File: config.mk
export PLATFORM = ihp-sg13g2
export DESIGN_NAME = spi_enc_dec_slave
export DESIGN_NICKNAME = d
export VERILOG_FILES = /design/src/rtl/spi_enc_dec_slave.sv
export SDC_FILE = /design/constraint.sdc
export NUM_CORES = 1
export LEC_CHECK = 0
export ABC_AREA = 0
export BUFFER_PORTS_ARGS = -buffer_cell sg13g2_buf_2
export CAP_MARGIN = 20
export CORE_MARGIN = 18
export CORE_UTILIZATION = 51
export CTS_CLUSTER_SIZE = 7
export DETAILED_ROUTE_END_ITERATION = 8
export GPL_ROUTABILITY_DRIVEN = 0
export PLACE_DENSITY_LB_ADDON = 0.08
export SKIP_CTS_REPAIR_TIMING = 1
export SYNTH_ARGS = -nofsm -noshare
export SYNTH_HDL_FRONTEND = slang
export SYNTH_SLANG_ARGS = --single-unit
File: constraint.sdc
create_clock -name in_clk -period 1.5 [get_ports in_clk]
set_input_delay 0.15 -clock in_clk [delete_from_list [all_inputs] [get_ports in_clk]]
set_output_delay 0.15 -clock in_clk [all_outputs]
set_load 0.02 [all_outputs]
File: src/rtl/spi_enc_dec_slave.sv
// spi_enc_dec_slave
//
// Slave end of the serial link to the enc/dec core. It shifts a
// {message, key} frame in from Mosi (MSB first) while cs is high, hands the
// frame to the core with a one-cycle start pulse, waits for the core result
// and then shifts the result out on Miso (MSB first), framed by data_done.
//
// Optional build macro: SLAVE_TIMEOUT_EN
//   When defined, a watchdog limits the time spent waiting for the core.
//   If TIMEOUT cycles pass without core_valid, timeout_err pulses for one
//   cycle and the slave returns to idle. The timeout_err port exists only in
//   that build.
//
// Ports
//   in_clk       clock, all logic on the rising edge
//   rst          asynchronous active-low reset
//   cs           frame select from the master, high while a frame is sent
//   Mosi         serial frame data from the master
//   Miso         serial result to the master, 0 whenever data_done is low
//   data_done    high exactly while Miso carries result bits
//   core_msg     message word handed to the core
//   core_key     key handed to the core
//   core_start   one-cycle start pulse to the core
//   core_result  result from the core
//   core_valid   core_result valid (pulse or level)
//   busy         high in every state except IDLE
//   timeout_err  watchdog abort pulse (SLAVE_TIMEOUT_EN only)
//
// state | meaning
// IDLE  | waiting for cs; first frame bit taken on the edge that leaves
// RECV  | shifting frame bits in
// START | core_start high for this one cycle
// WAIT  | waiting for core_valid (optionally bounded by the watchdog)
// SEND  | shifting the result out on Miso

module spi_enc_dec_slave #(
   parameter int nk      = 8,
   parameter int nb      = 4,
   parameter int nr      = 14,
   parameter int TIMEOUT = 4*nr+16
) (
   input  logic              in_clk,
   input  logic              rst,
   input  logic              cs,
   input  logic              Mosi,
   output logic              Miso,
   output logic              data_done,
   output logic [32*nb-1:0]  core_msg,
   output logic [32*nk-1:0]  core_key,
   output logic              core_start,
   input  logic [32*nb-1:0]  core_result,
   input  logic              core_valid,
   output logic              busy
`ifdef SLAVE_TIMEOUT_EN
   ,
   output logic              timeout_err
`endif
);

   localparam int MW = 32*nb;
   localparam int KW = 32*nk;
   localparam int L  = MW + KW;
   localparam int CW = $clog2(L+1);

   typedef enum logic [2:0] {IDLE, RECV, START, WAIT, SEND} state_t;

   state_t          state, state_d;
   logic [L-2:0]    rx_sr;
   logic [L-1:0]    rx_next;
   logic [MW-1:0]   tx_sr;
   logic [CW-1:0]   count;
   logic            rx_last;
   logic            tx_last;
   logic            expire;
   logic            unused_params;

   // The shift register keeps only L-1 bits; the newest full frame is the
   // register plus the bit arriving on this edge.
   assign rx_next = {rx_sr, Mosi};
   assign rx_last = (count == CW'(L-1));
   assign tx_last = (count == CW'(MW));
   assign Miso    = tx_sr[MW-1];
   assign unused_params = ^{nr, TIMEOUT};

   always_comb begin
      state_d    = state;
      core_start = 1'b0;
      busy       = (state != IDLE);
      case (state)
         IDLE:  if (cs) state_d = RECV;
         RECV:  begin
            if (!cs)          state_d = IDLE;
            else if (rx_last) state_d = START;
         end
         START: begin
            core_start = 1'b1;
            state_d    = WAIT;
         end
         // core_valid wins over a watchdog expiry on the same edge
         WAIT:  begin
            if (core_valid)  state_d = SEND;
            else if (expire) state_d = IDLE;
         end
         SEND:  if (tx_last) state_d = IDLE;
         default: state_d = IDLE;
      endcase
   end

   always_ff @(posedge in_clk or negedge rst) begin
      if (!rst) begin
         state     <= IDLE;
         rx_sr     <= '0;
         tx_sr     <= '0;
         count     <= '0;
         core_msg  <= '0;
         core_key  <= '0;
         data_done <= 1'b0;
      end else begin
         state <= state_d;
         case (state)
            IDLE: begin
               if (cs) begin
                  rx_sr <= rx_next[L-2:0];
                  count <= CW'(1);
               end
            end
            RECV: begin
               if (!cs) begin
                  count <= '0;
               end else begin
                  rx_sr <= rx_next[L-2:0];
                  count <= count + CW'(1);
                  if (rx_last) begin
                     core_msg <= rx_next[L-1 -: MW];
                     core_key <= rx_next[KW-1:0];
                     count    <= '0;
                  end
               end
            end
            WAIT: begin
               if (core_valid) begin
                  tx_sr     <= core_result;
                  data_done <= 1'b1;
                  count     <= CW'(1);
               end
            end
            SEND: begin
               if (tx_last) begin
                  tx_sr     <= '0;
                  data_done <= 1'b0;
                  count     <= '0;
               end else begin
                  tx_sr <= tx_sr << 1;
                  count <= count + CW'(1);
               end
            end
            default: ;
         endcase
      end
   end

`ifdef SLAVE_TIMEOUT_EN
   localparam int TW = $clog2(TIMEOUT+1);
   logic [TW-1:0] wd;

   assign expire = (wd == '0);

   // Down-counter loaded while in START so it holds TIMEOUT-1 on the first
   // WAIT edge; the edge that sees zero is WAIT edge number TIMEOUT.
   always_ff @(posedge in_clk or negedge rst) begin
      if (!rst) begin
         wd          <= '0;
         timeout_err <= 1'b0;
      end else begin
         timeout_err <= 1'b0;
         if (state == START) begin
            wd <= TW'(TIMEOUT-1);
         end else if (state == WAIT && !core_valid) begin
            if (expire) timeout_err <= 1'b1;
            else        wd <= wd - TW'(1);
         end
      end
   end
`else
   assign expire = 1'b0;
`endif

endmodule

==> results of run 1 <==
==> cells by family after synthesis <==
group                  synth area share, %
AOI/OAI and AO/OA                    0.444
buffers and inverters                 4.65
muxes                                 20.9
DFF                                   66.9
and+or+nand+nor                       7.09
==> state kept, by name, summed over array words and instances, names as in the netlist <==
register,cells
rx_sr,383
core_key,256
core_msg,128
tx_sr,128
count,9
state,3
data_done,1
==> how the worst max path moves through the flow <==
stage                     startpoint            end  cells past startpoint
after floorplan             count[0]    core_key[0]                     11
after CTS                   count[0]  core_msg[115]                      9
final                       count[3]   core_key[47]                     10
after detailed placement    count[0]   core_key[57]                      9
after global placement      count[3]   core_key[64]                      8
after global routing        count[1]  core_msg[105]                     10
==> per-stage QoR <==
stage | power [uW] | hold WS, ns | setup slack (ns) | setup TNS, ns
after global placement | 34500 | 0.289 | -0.0387 | -0.778
after global routing | 61000 | 0.163 | -0.0548 | -2.92
final | 59700 | 0.175 | 0.0394 | 0
after detailed placement | 34500 | 0.292 | -0.249 | -7.13
after floorplan | 33800 | 0.247 | 0.00241 | 0
after CTS | 59700 | -0.126 | -0.243 | -6.65
==> per-layer routing <==
metal | GRT usage (%) | up-vias | part of all wire (%)
Metal4 | 0.143 | 4 | 1.6
Metal1 | - | 11600 | -
Metal3 | 16.8 | 270 | 46
Metal5 | 0 | - | 0.015
Metal2 | 23.2 | 10400 | 52
==> power by group through the flow <==
stage               Combinational (uW)  Sequential, uW  Clock (uW)
finish                            1540           33000       25200
global route                      1660           33000       26400
CTS                               1340           33000       25400
detailed placement                1330           33200           0
global placement                  1300           33200           0
floorplan                          607           33100           0
==> cells in the final DEF, fill, tap and decap left out, drive strengths merged <==
master / n
or3: 2
a22oi: 6
nand2: 270
and4: 2
dlygate4sd3: 131
nand2b: 4
buf: 1167
inv: 4
nor2: 12
mux2: 767
dfrbpq: 908
nand3: 263
nor2b: 5
nor4: 1
or2: 1
nand3b: 2
and2: 7
a221oi: 2
nor3: 4
o21ai: 13
a21oi: 5
a21o: 3
==> critical path, stage by stage, from the launching register on <==
cell and delay [ns]:
dfrbpq_1 0.18, and4_1 0.18, and4_1 0.16, nand3b_1 0.13
nor2_2 0.13, buf_8 0.12, buf_16 0.08, buf_16 0.07
buf_16 0.07, buf_8 0.07, mux2_1 0.15
==> layout make-up <==
class | count | area (um^2)
timing repair buffer | 1117 | 12700
clock buffer | 181 | 8210
multi-input combinational | 1369 | 18900
inverter | 3 | 16.3
sequential | 908 | 44500
fill | 5499 | 45100
clock inverter | 1 | 7.26
==> results_dict.tcl, run 1 <==
set metrics [dict create \
    cts_buffer_depth 4 \
    cts-root-buf "buf_16" \
    reg2reg_depth 10 \
    globalRouteTotalUtil_pct 9.89 \
    hold_path_end "rx_sr[330]" \
    rrSetupSlack_ns 0.04 \
    fmax_mhz 685 \
    area_growth_pct 26.9 \
    ys_top_cells_by_area "dfrbpq_1, mux2_1, nand3_1" \
    finalInstanceArea_um2 84400 \
    drc_errors 0 \
    combPwrFrac_pct 2.6 \
    grt-ovfl-total 0 \
    drt-metal2-wl_mm 66.1 \
    syn_area_per_cell_um2 27.2 \
    worst_pin_slew_ns 0.270 \
    portBuffers 520 \
    fp.dieH_um 397 \
    start_util_pct 51.4 \
    synth.top_cell.area_share_pct 66.9 \
    cts_tree "built" \
    drive_gt1_share_pct 26.5 \
    postRouteAntennaNets 0 \
    ys_types 26 \
    drt-initial-drc-count 1182 \
    die_width_um 397 \
    setup_violations 0 \
    finalNonFillerCells 3579 \
    ir_drop_uv 15600 \
    timing.rr.start "count[3]" \
    drv_fanout 1 \
    finalMaxSlewViolations 0 \
    crit_type "register to register" \
    synth_seq_cells 908 \
    switchingPower_uw 8560 \
    grt_max_degree 17 \
    clk_pin_slew_worst_paths_ns 0.02 \
    wl_per_cell_um 35.2 \
    fin_crit_sh_pct 97.4 \
    numCtsBuffers 179 \
    dieArea_um2 158000 \
    internal_power_uw 51200 \
    netlist_top_cells_count "dfrbpq_1, mux2_1, nand2_1" \
    placed_area_um2 73100 \
    start_kind "register" \
    rr_endpoint "core_key[47]" \
    status "finished with violations" \
    critPathCaptureType "register" \
    p_seq_share_pct 55.2 \
    worstPathMaxFanout 7 \
    wl_metal3_mm 57.9 \
    cp.required_ns 1.77 \
    grt_antenna_before_repair 0 \
    min_period_ns 1.46 \
    taps 0 \
    cts_sinks 908 \
    synth_ff_type "dfrbpq_1" \
    dpl.cell_count 3248 \
    core_area_um2 129000 \
    syn_nets 2579 \
    num_vias 22300 \
    htree_levels 5 \
    clock_power_share_pct 42.2 \
    maxCapViolCount 0 \
    clock-skew-final_ns 0.0112 \
    post-route-util_pct 65.2 \
    via_per_inst 6.23 \
    worstHoldPathType "primary input to register" \
    synth.largest_area_cell "dfrbpq_1" \
    syn_inst 2446 \
    synthMostInstantiatedCell "dfrbpq_1" \
    hpwl_mm 94.8 \
    leakagePower_uw 3.63 \
    rsz0062_at_grt "yes" \
    nets 3711 \
    pin_count 521 \
    drt_first_pass_iters 5 \
    drt_wl_total_mm 126 \
    failed_checks "fanout limit" \
    min_from "cs" \
    yosysWarningCount 1 \
    arrival_ns 1.73 \
    final-hold-violation-count 0 \
    wl_metal4_mm 2.05 \
    max_slew_margin_pct 89.2 \
    switching_share_pct 14.3 \
    rows 95 \
    hold_depth 3 \
    grt_pass1_wl_mm 184 \
    insertion_delay_ns 0.40 \
    netlist_area_um2 66500 \
    p_per_area_nw_per_um2 708 \
    grt_pass1_vias 23900 \
    insertedDiodeCount 0 \
    seq_area_frac_synth_pct 66.9 \
]
No activity file was read; power rests on OpenSTA's default activity.
==> inputs of run 2 (changes only) <==
--- a/config.mk
+++ b/config.mk
@@ -8,8 +8,8 @@
 export ABC_AREA = 0
-export BUFFER_PORTS_ARGS = -buffer_cell sg13g2_buf_2
 export CAP_MARGIN = 20
 export CORE_MARGIN = 18
-export CORE_UTILIZATION = 51
+export CORE_UTILIZATION = 55
 export CTS_CLUSTER_SIZE = 7
 export DETAILED_ROUTE_END_ITERATION = 8
+export DONT_BUFFER_PORTS = 1
 export GPL_ROUTABILITY_DRIVEN = 0
==> constraint.sdc (replaced) <==
create_clock -name in_clk -period 1.5 [get_ports in_clk]
set_input_delay 0.375 -clock in_clk [delete_from_list [all_inputs] [get_ports in_clk]]
set_output_delay 0.375 -clock in_clk [all_outputs]
set_load 0.02 [all_outputs]
==> run 2 against run 1 <==
  * Global-route usage is essentially flat
  * First-iteration DRC count shrank 10%
  * Worst setup slack lost 0.0031 ns
  * Flip-flop and latch count is the same
  * The run still ends with fanout limit unresolved
  * Register-to-register slack is essentially flat
  * Combinational power shrank 27%
  * Critical endpoint is now core_key[205]
  * Cell count shrank 19%
  * Highest routed layer is now Metal4
  * Sequential share of layout area grew 5.2 points
==> results_dict.tcl, run 2 (synthesis gave the netlist of run 1 again) <==
set metrics [dict create \
    worst_pin_slew_ns 0.276 \
    portBuffers 0 \
    critPathCaptureType "register" \
    taps 0 \
    clk_pin_slew_worst_paths_ns 0.03 \
    nets 3024 \
    grt-ovfl-total 0 \
    grt_pass1_vias 21200 \
    area_growth_pct 15.6 \
    clock-skew-final_ns 0.0110 \
    die_width_um 384 \
    crit_type "register to register" \
    drive_gt1_share_pct 12.2 \
    cp.required_ns 1.77 \
    setup_violations 0 \
    cp_slowest_stage_delay_ns 0.18 \
    rrSetupSlack_ns 0.04 \
    cp_slowest_cell "dfrbpq_1" \
    drv_fanout 1 \
    insertedDiodeCount 0 \
    total_power_uw 59200 \
    numCtsBuffers 179 \
    insertion_delay_ns 0.40 \
    drc_errors 0 \
    final-hold-violation-count 0 \
    worstHoldPathType "primary input to async pin" \
    rsz0062_at_grt "yes" \
    min_period_ns 1.46 \
    worstPathMaxFanout 8 \
    arrival_ns 1.74 \
    htree_levels 5 \
    leakagePower_uw 3.36 \
    ir_drop_uv 11600 \
    rr_endpoint "core_key[205]" \
    cts-root-buf "buf_16" \
    start_kind "register" \
    failed_checks "fanout limit" \
    hpwl_mm 87.2 \
    grt_max_degree 80 \
    timing.setup.tns_ns 0 \
    path_cells "and4_1 -> and4_1 -> nand3b_1 -> nor2_2 -> buf_8 -> buf_8 -> buf_16 -> buf_8 -> buf_8 -> mux2_1" \
    via_per_inst 6.78 \
    fin_crit_sh_pct 97.6 \
    maxCapViolCount 0 \
    grt_antenna_before_repair 0 \
    reg2reg_depth 10 \
    final_common_cell "dfrbpq_1" \
    num_vias 19600 \
    grt_pass1_wl_mm 170 \
    max_slew_margin_pct 89.0 \
    post-route-util_pct 64.4 \
    finalNonFillerCells 2892 \
    wl_per_cell_um 39.6 \
    pin_count 521 \
    status "finished with violations" \
    cts_buffer_depth 4 \
    worst_hold_slack_ns 0.0808 \
    largest_register_ff_count 383 \
    fmax_mhz 683 \
    top_register "rx_sr" \
    dieArea_um2 147000 \
    drt_wl_total_mm 114 \
    fp.dieH_um 384 \
    rows 91 \
    p_per_area_nw_per_um2 771 \
    reg_top3 "rx_sr: 383 flops, core_key: 256 flops" \
    cts_tree "built" \
    most-common-layout-cells "dfrbpq_1, mux2_1, nand2_1, buf_1, nand3_1" \
    start_util_pct 55.7 \
    postRouteAntennaNets 0 \
    timing.rr.start "count[2]" \
    core_area_um2 119000 \
    dpl.cell_count 2702 \
    cts_sinks 908 \
    crit_top_cell "buf_8" \
    finalMaxSlewViolations 0 \
    globalRouteTotalUtil_pct 9.88 \
    drt-initial-drc-count 1064 \
    drt_first_pass_iters 5 \
]
[run 2: metal layers]
| layer | share of wire [%] | global-route usage (%) | wire length [um] | vias up |
|---|---|---|---|---|
| Metal2 | 52 | 23.3 | 59400 | 9178 |
| Metal4 | 1.3 | 0.119 | 1430 | 0 |
| Metal1 | - | - | - | 10200 |
| Metal5 | 0 | 0 | 0 | - |
| Metal3 | 47 | 16.7 | 53600 | 208 |
[run 2: per-stage QoR]
step | setup slack, ns | area [um^2]
after floorplan | 0.00241 | 66500
after global placement | -0.443 | 67800
after CTS | -0.299 | 76100
after global routing | -0.0370 | 76900
after detailed placement | -0.506 | 67800
final | 0.0364 | 76900
[run 2: worst max path at each step]
stage | start | to | slack (ns) | depth (start not counted)
final | count[2] | core_key[205] | 0.04 | 10
after detailed placement | rst | core_key[32] | -0.51 | 7
after CTS | count[0] | core_key[205] | -0.30 | 9
after global routing | count[2] | core_msg[97] | -0.04 | 10
after global placement | rst | core_key[29] | -0.44 | 7
after floorplan | count[0] | core_key[0] | 0.002 | 11
[run 2: layout make-up]
type                       instances  area, um^2
sequential                       908       44500
clock inverter                     1        7.26
fill                            4971       42500
timing repair buffer             430        5180
clock buffer                     181        8210
inverter                           3        18.1
multi-input combinational       1369       19000
[run 2: worst max-delay path: cells and delay by family, from the launching register on]
family / cells / cell delay [ns]
buffers and inverters: 5 / 0.45
and+or+nand+nor: 4 / 0.54
muxes: 1 / 0.17
DFF: 1 / 0.18
[run 2: power by group]
| group | internal [uW] | switching [uW] |
|---|---|---|
| Combinational | 559 | 571 |
| Clock | 17500 | 7610 |
| Sequential | 32800 | 175 |
| Total | 50900 | 8350 |
==> inputs of run 3 (changes only) <==
- ABC_AREA: 0 -> 1
==> run 3 against run 2 <==
  * The run still ends with fanout limit unresolved
  * Clock-buffer cell count unchanged
  * Largest power group unchanged
  * Combinational power rose to 4.5 times the previous value
  * Critical endpoint is now core_msg[18]
  * Worst setup slack worse by 0.036 ns
  * Clock power about the same
  * Sequential share of layout area down 3.4 points
  * Register-to-register slack worse by 0.04 ns
  * Global-route usage up 0.95 points
==> results_dict.tcl, run 3 <==
set metrics [dict create \
    status "finished with violations" \
    failed_checks "fanout limit" \
    arrival_ns 1.76 \
    switchingPower_uw 11700 \
    ys_top_cells_by_area "dfrbpq_1, o21ai_1, nand2_1" \
    insertedDiodeCount 0 \
    num_vias 26700 \
    rr_endpoint "core_msg[18]" \
    drt_wl_total_mm 131 \
    placed_area_um2 68900 \
    worstPathMaxFanout 8 \
    cp.required_ns 1.76 \
    synth.top_cell.area_share_pct 66.6 \
    maxCapViolCount 0 \
    netlist_top_cells_count "nand2_1, dfrbpq_1, o21ai_1" \
    internal_power_uw 55100 \
    final_common_cell "dfrbpq_1" \
    timing.rr.start "count[1]" \
    grt_antenna_before_repair 0 \
    switching_share_pct 17.5 \
    start_kind "register" \
    core_area_um2 120000 \
    most-common-layout-cells "dfrbpq_1, o21ai_1, nand2_1" \
    synth_seq_cells 908 \
    seq_area_frac_synth_pct 66.6 \
    worst_pin_slew_ns 0.244 \
    worstSetupStartpoint "count[1]" \
    numCtsBuffers 179 \
    yosysWarningCount 1 \
    worst_hold_slack_ns 0.0953 \
    endpoint "core_msg[18]" \
    p_seq_share_pct 54.5 \
    wl_per_cell_um 31.0 \
    synthMostInstantiatedCell "nand2_1" \
    cts_sinks 908 \
    setup_violations 0 \
    max_slew_margin_pct 90.3 \
    clock-skew-final_ns 0.0183 \
    ir_drop_uv 26900 \
    total_power_uw 66800 \
    syn_nets 3793 \
    leakagePower_uw 3.06 \
    dieArea_um2 148000 \
    p_per_area_nw_per_um2 818 \
    fp.dieH_um 385 \
    reg_top3 "rx_sr: 383 flops, core_key: 256 flops" \
    clk_pin_slew_worst_paths_ns 0.02 \
    largest_register_ff_count 383 \
    rows 91 \
    start_util_pct 55.8 \
    cts_buffer_depth 4 \
    netlist_area_um2 66800 \
    crit_type "register to register" \
    syn_inst 3660 \
    nets 4345 \
    clock_power_share_pct 37.8 \
    combPwrFrac_pct 7.7 \
    cts-root-buf "buf_16" \
    portBuffers 0 \
    grt_pass1_vias 26400 \
    area_growth_pct 22.2 \
    drt_first_pass_iters 4 \
    ys_types 22 \
    cts_tree "built" \
    pin_count 521 \
    top_register "rx_sr" \
    fmax_mhz 667 \
    drc_errors 0 \
    insertion_delay_ns 0.41 \
    htree_levels 5 \
    rsz0062_at_grt "yes" \
    die_width_um 385 \
    postRouteAntennaNets 0 \
    drv_fanout 1 \
    synth.largest_area_cell "dfrbpq_1" \
    hpwl_mm 96.9 \
    finalMaxSlewViolations 0 \
    min_period_ns 1.50 \
    via_per_inst 6.34 \
    grt_pass1_wl_mm 192 \
    synth_ff_type "dfrbpq_1" \
    drt-initial-drc-count 1600 \
    globalRouteTotalUtil_pct 10.8 \
    critPathCaptureType "register" \
    rrSetupSlack_ns 0.0006 \
    grt-ovfl-total 0 \
    grt_max_degree 177 \
    fin_crit_sh_pct 100 \
    syn_area_per_cell_um2 18.3 \
    finalInstanceArea_um2 81700 \
    reg2reg_depth 12 \
    final-hold-violation-count 0 \
    worstHoldPathType "primary input to async pin" \
    drive_gt1_share_pct 12.1 \
    taps 0 \
    post-route-util_pct 68.2 \
]
-- run 3: worst min path at each step --
stage	start	end	cells past startpoint
2_1_floorplan	rx_sr[0]	rx_sr[0]	2
3_3_place_gp	tx_sr[64]	tx_sr[65]	2
3_5_place_dp	tx_sr[76]	tx_sr[77]	2
4_1_cts	core_result[0]	tx_sr[0]	2
5_1_grt	rst	rx_sr[29]	0
6_report	rst	rx_sr[29]	0
-- run 3: logic make-up (layout without fill, tap and decap cells) --
| group | after synthesis | after routing | synth area share (%) |
|---|---|---|---|
| buf+inv | 765 | 1318 | 8.55 |
| compound gates | 1038 | 1038 | 14.4 |
| xor+xnor | 2 | 2 | 0.0435 |
| simple gates | 947 | 947 | 10.4 |
| flops | 908 | 908 | 66.6 |
-- run 3: area by class of cell --
type                       instances  area, um^2
clock buffer                     181        8210
clock inverter                     1        7.26
fill                            5185       38000
inverter                         528        2880
multi-input combinational       1987       16800
sequential                       908       44500
timing repair buffer             608        9270
-- run 3: power by group through the flow --
stage | Sequential, uW | Clock [uW] | Combinational (uW)
2_1_floorplan | 36400 | 0 | 3090
3_3_place_gp | 36600 | 0 | 4800
3_5_place_dp | 36600 | 0 | 4980
4_1_cts | 36400 | 25400 | 5010
5_1_grt | 36600 | 26300 | 5730
6_report | 36400 | 25300 | 5120
-- run 3: per-layer routing --
metal / GRT usage (%) / wire [um] / up-vias
Metal1: - / - / 13700
Metal2: 26.5 / 69300 / 12600
Metal3: 17.4 / 57300 / 495
Metal4: 0.249 / 4040 / 2
Metal5: 0 / 37 / -
-- run 3: worst max-delay path, stage by stage (launching register included) --
cell and delay (ns):
dfrbpq_2 0.19, nand2_2 0.07, nor2b_2 0.08, nand3_1 0.15, nor3_2 0.13, nand4_1 0.11
buf_4 0.12, buf_16 0.09, buf_16 0.09, buf_16 0.08, buf_16 0.09, buf_8 0.08
o21ai_1 0.10
-- run 3: per-stage QoR --
step / instances / TNS (ns) / setup slack [ns]
5_1_grt: 4213 / -8.20 / -0.102
3_5_place_dp: 3985 / -141.26 / -0.530
2_1_floorplan: 3660 / 0 / 0.174
4_1_cts: 4167 / -21.34 / -0.207
3_3_place_gp: 3979 / -106.94 / -0.491
6_report: 4213 / 0 / 0.000582
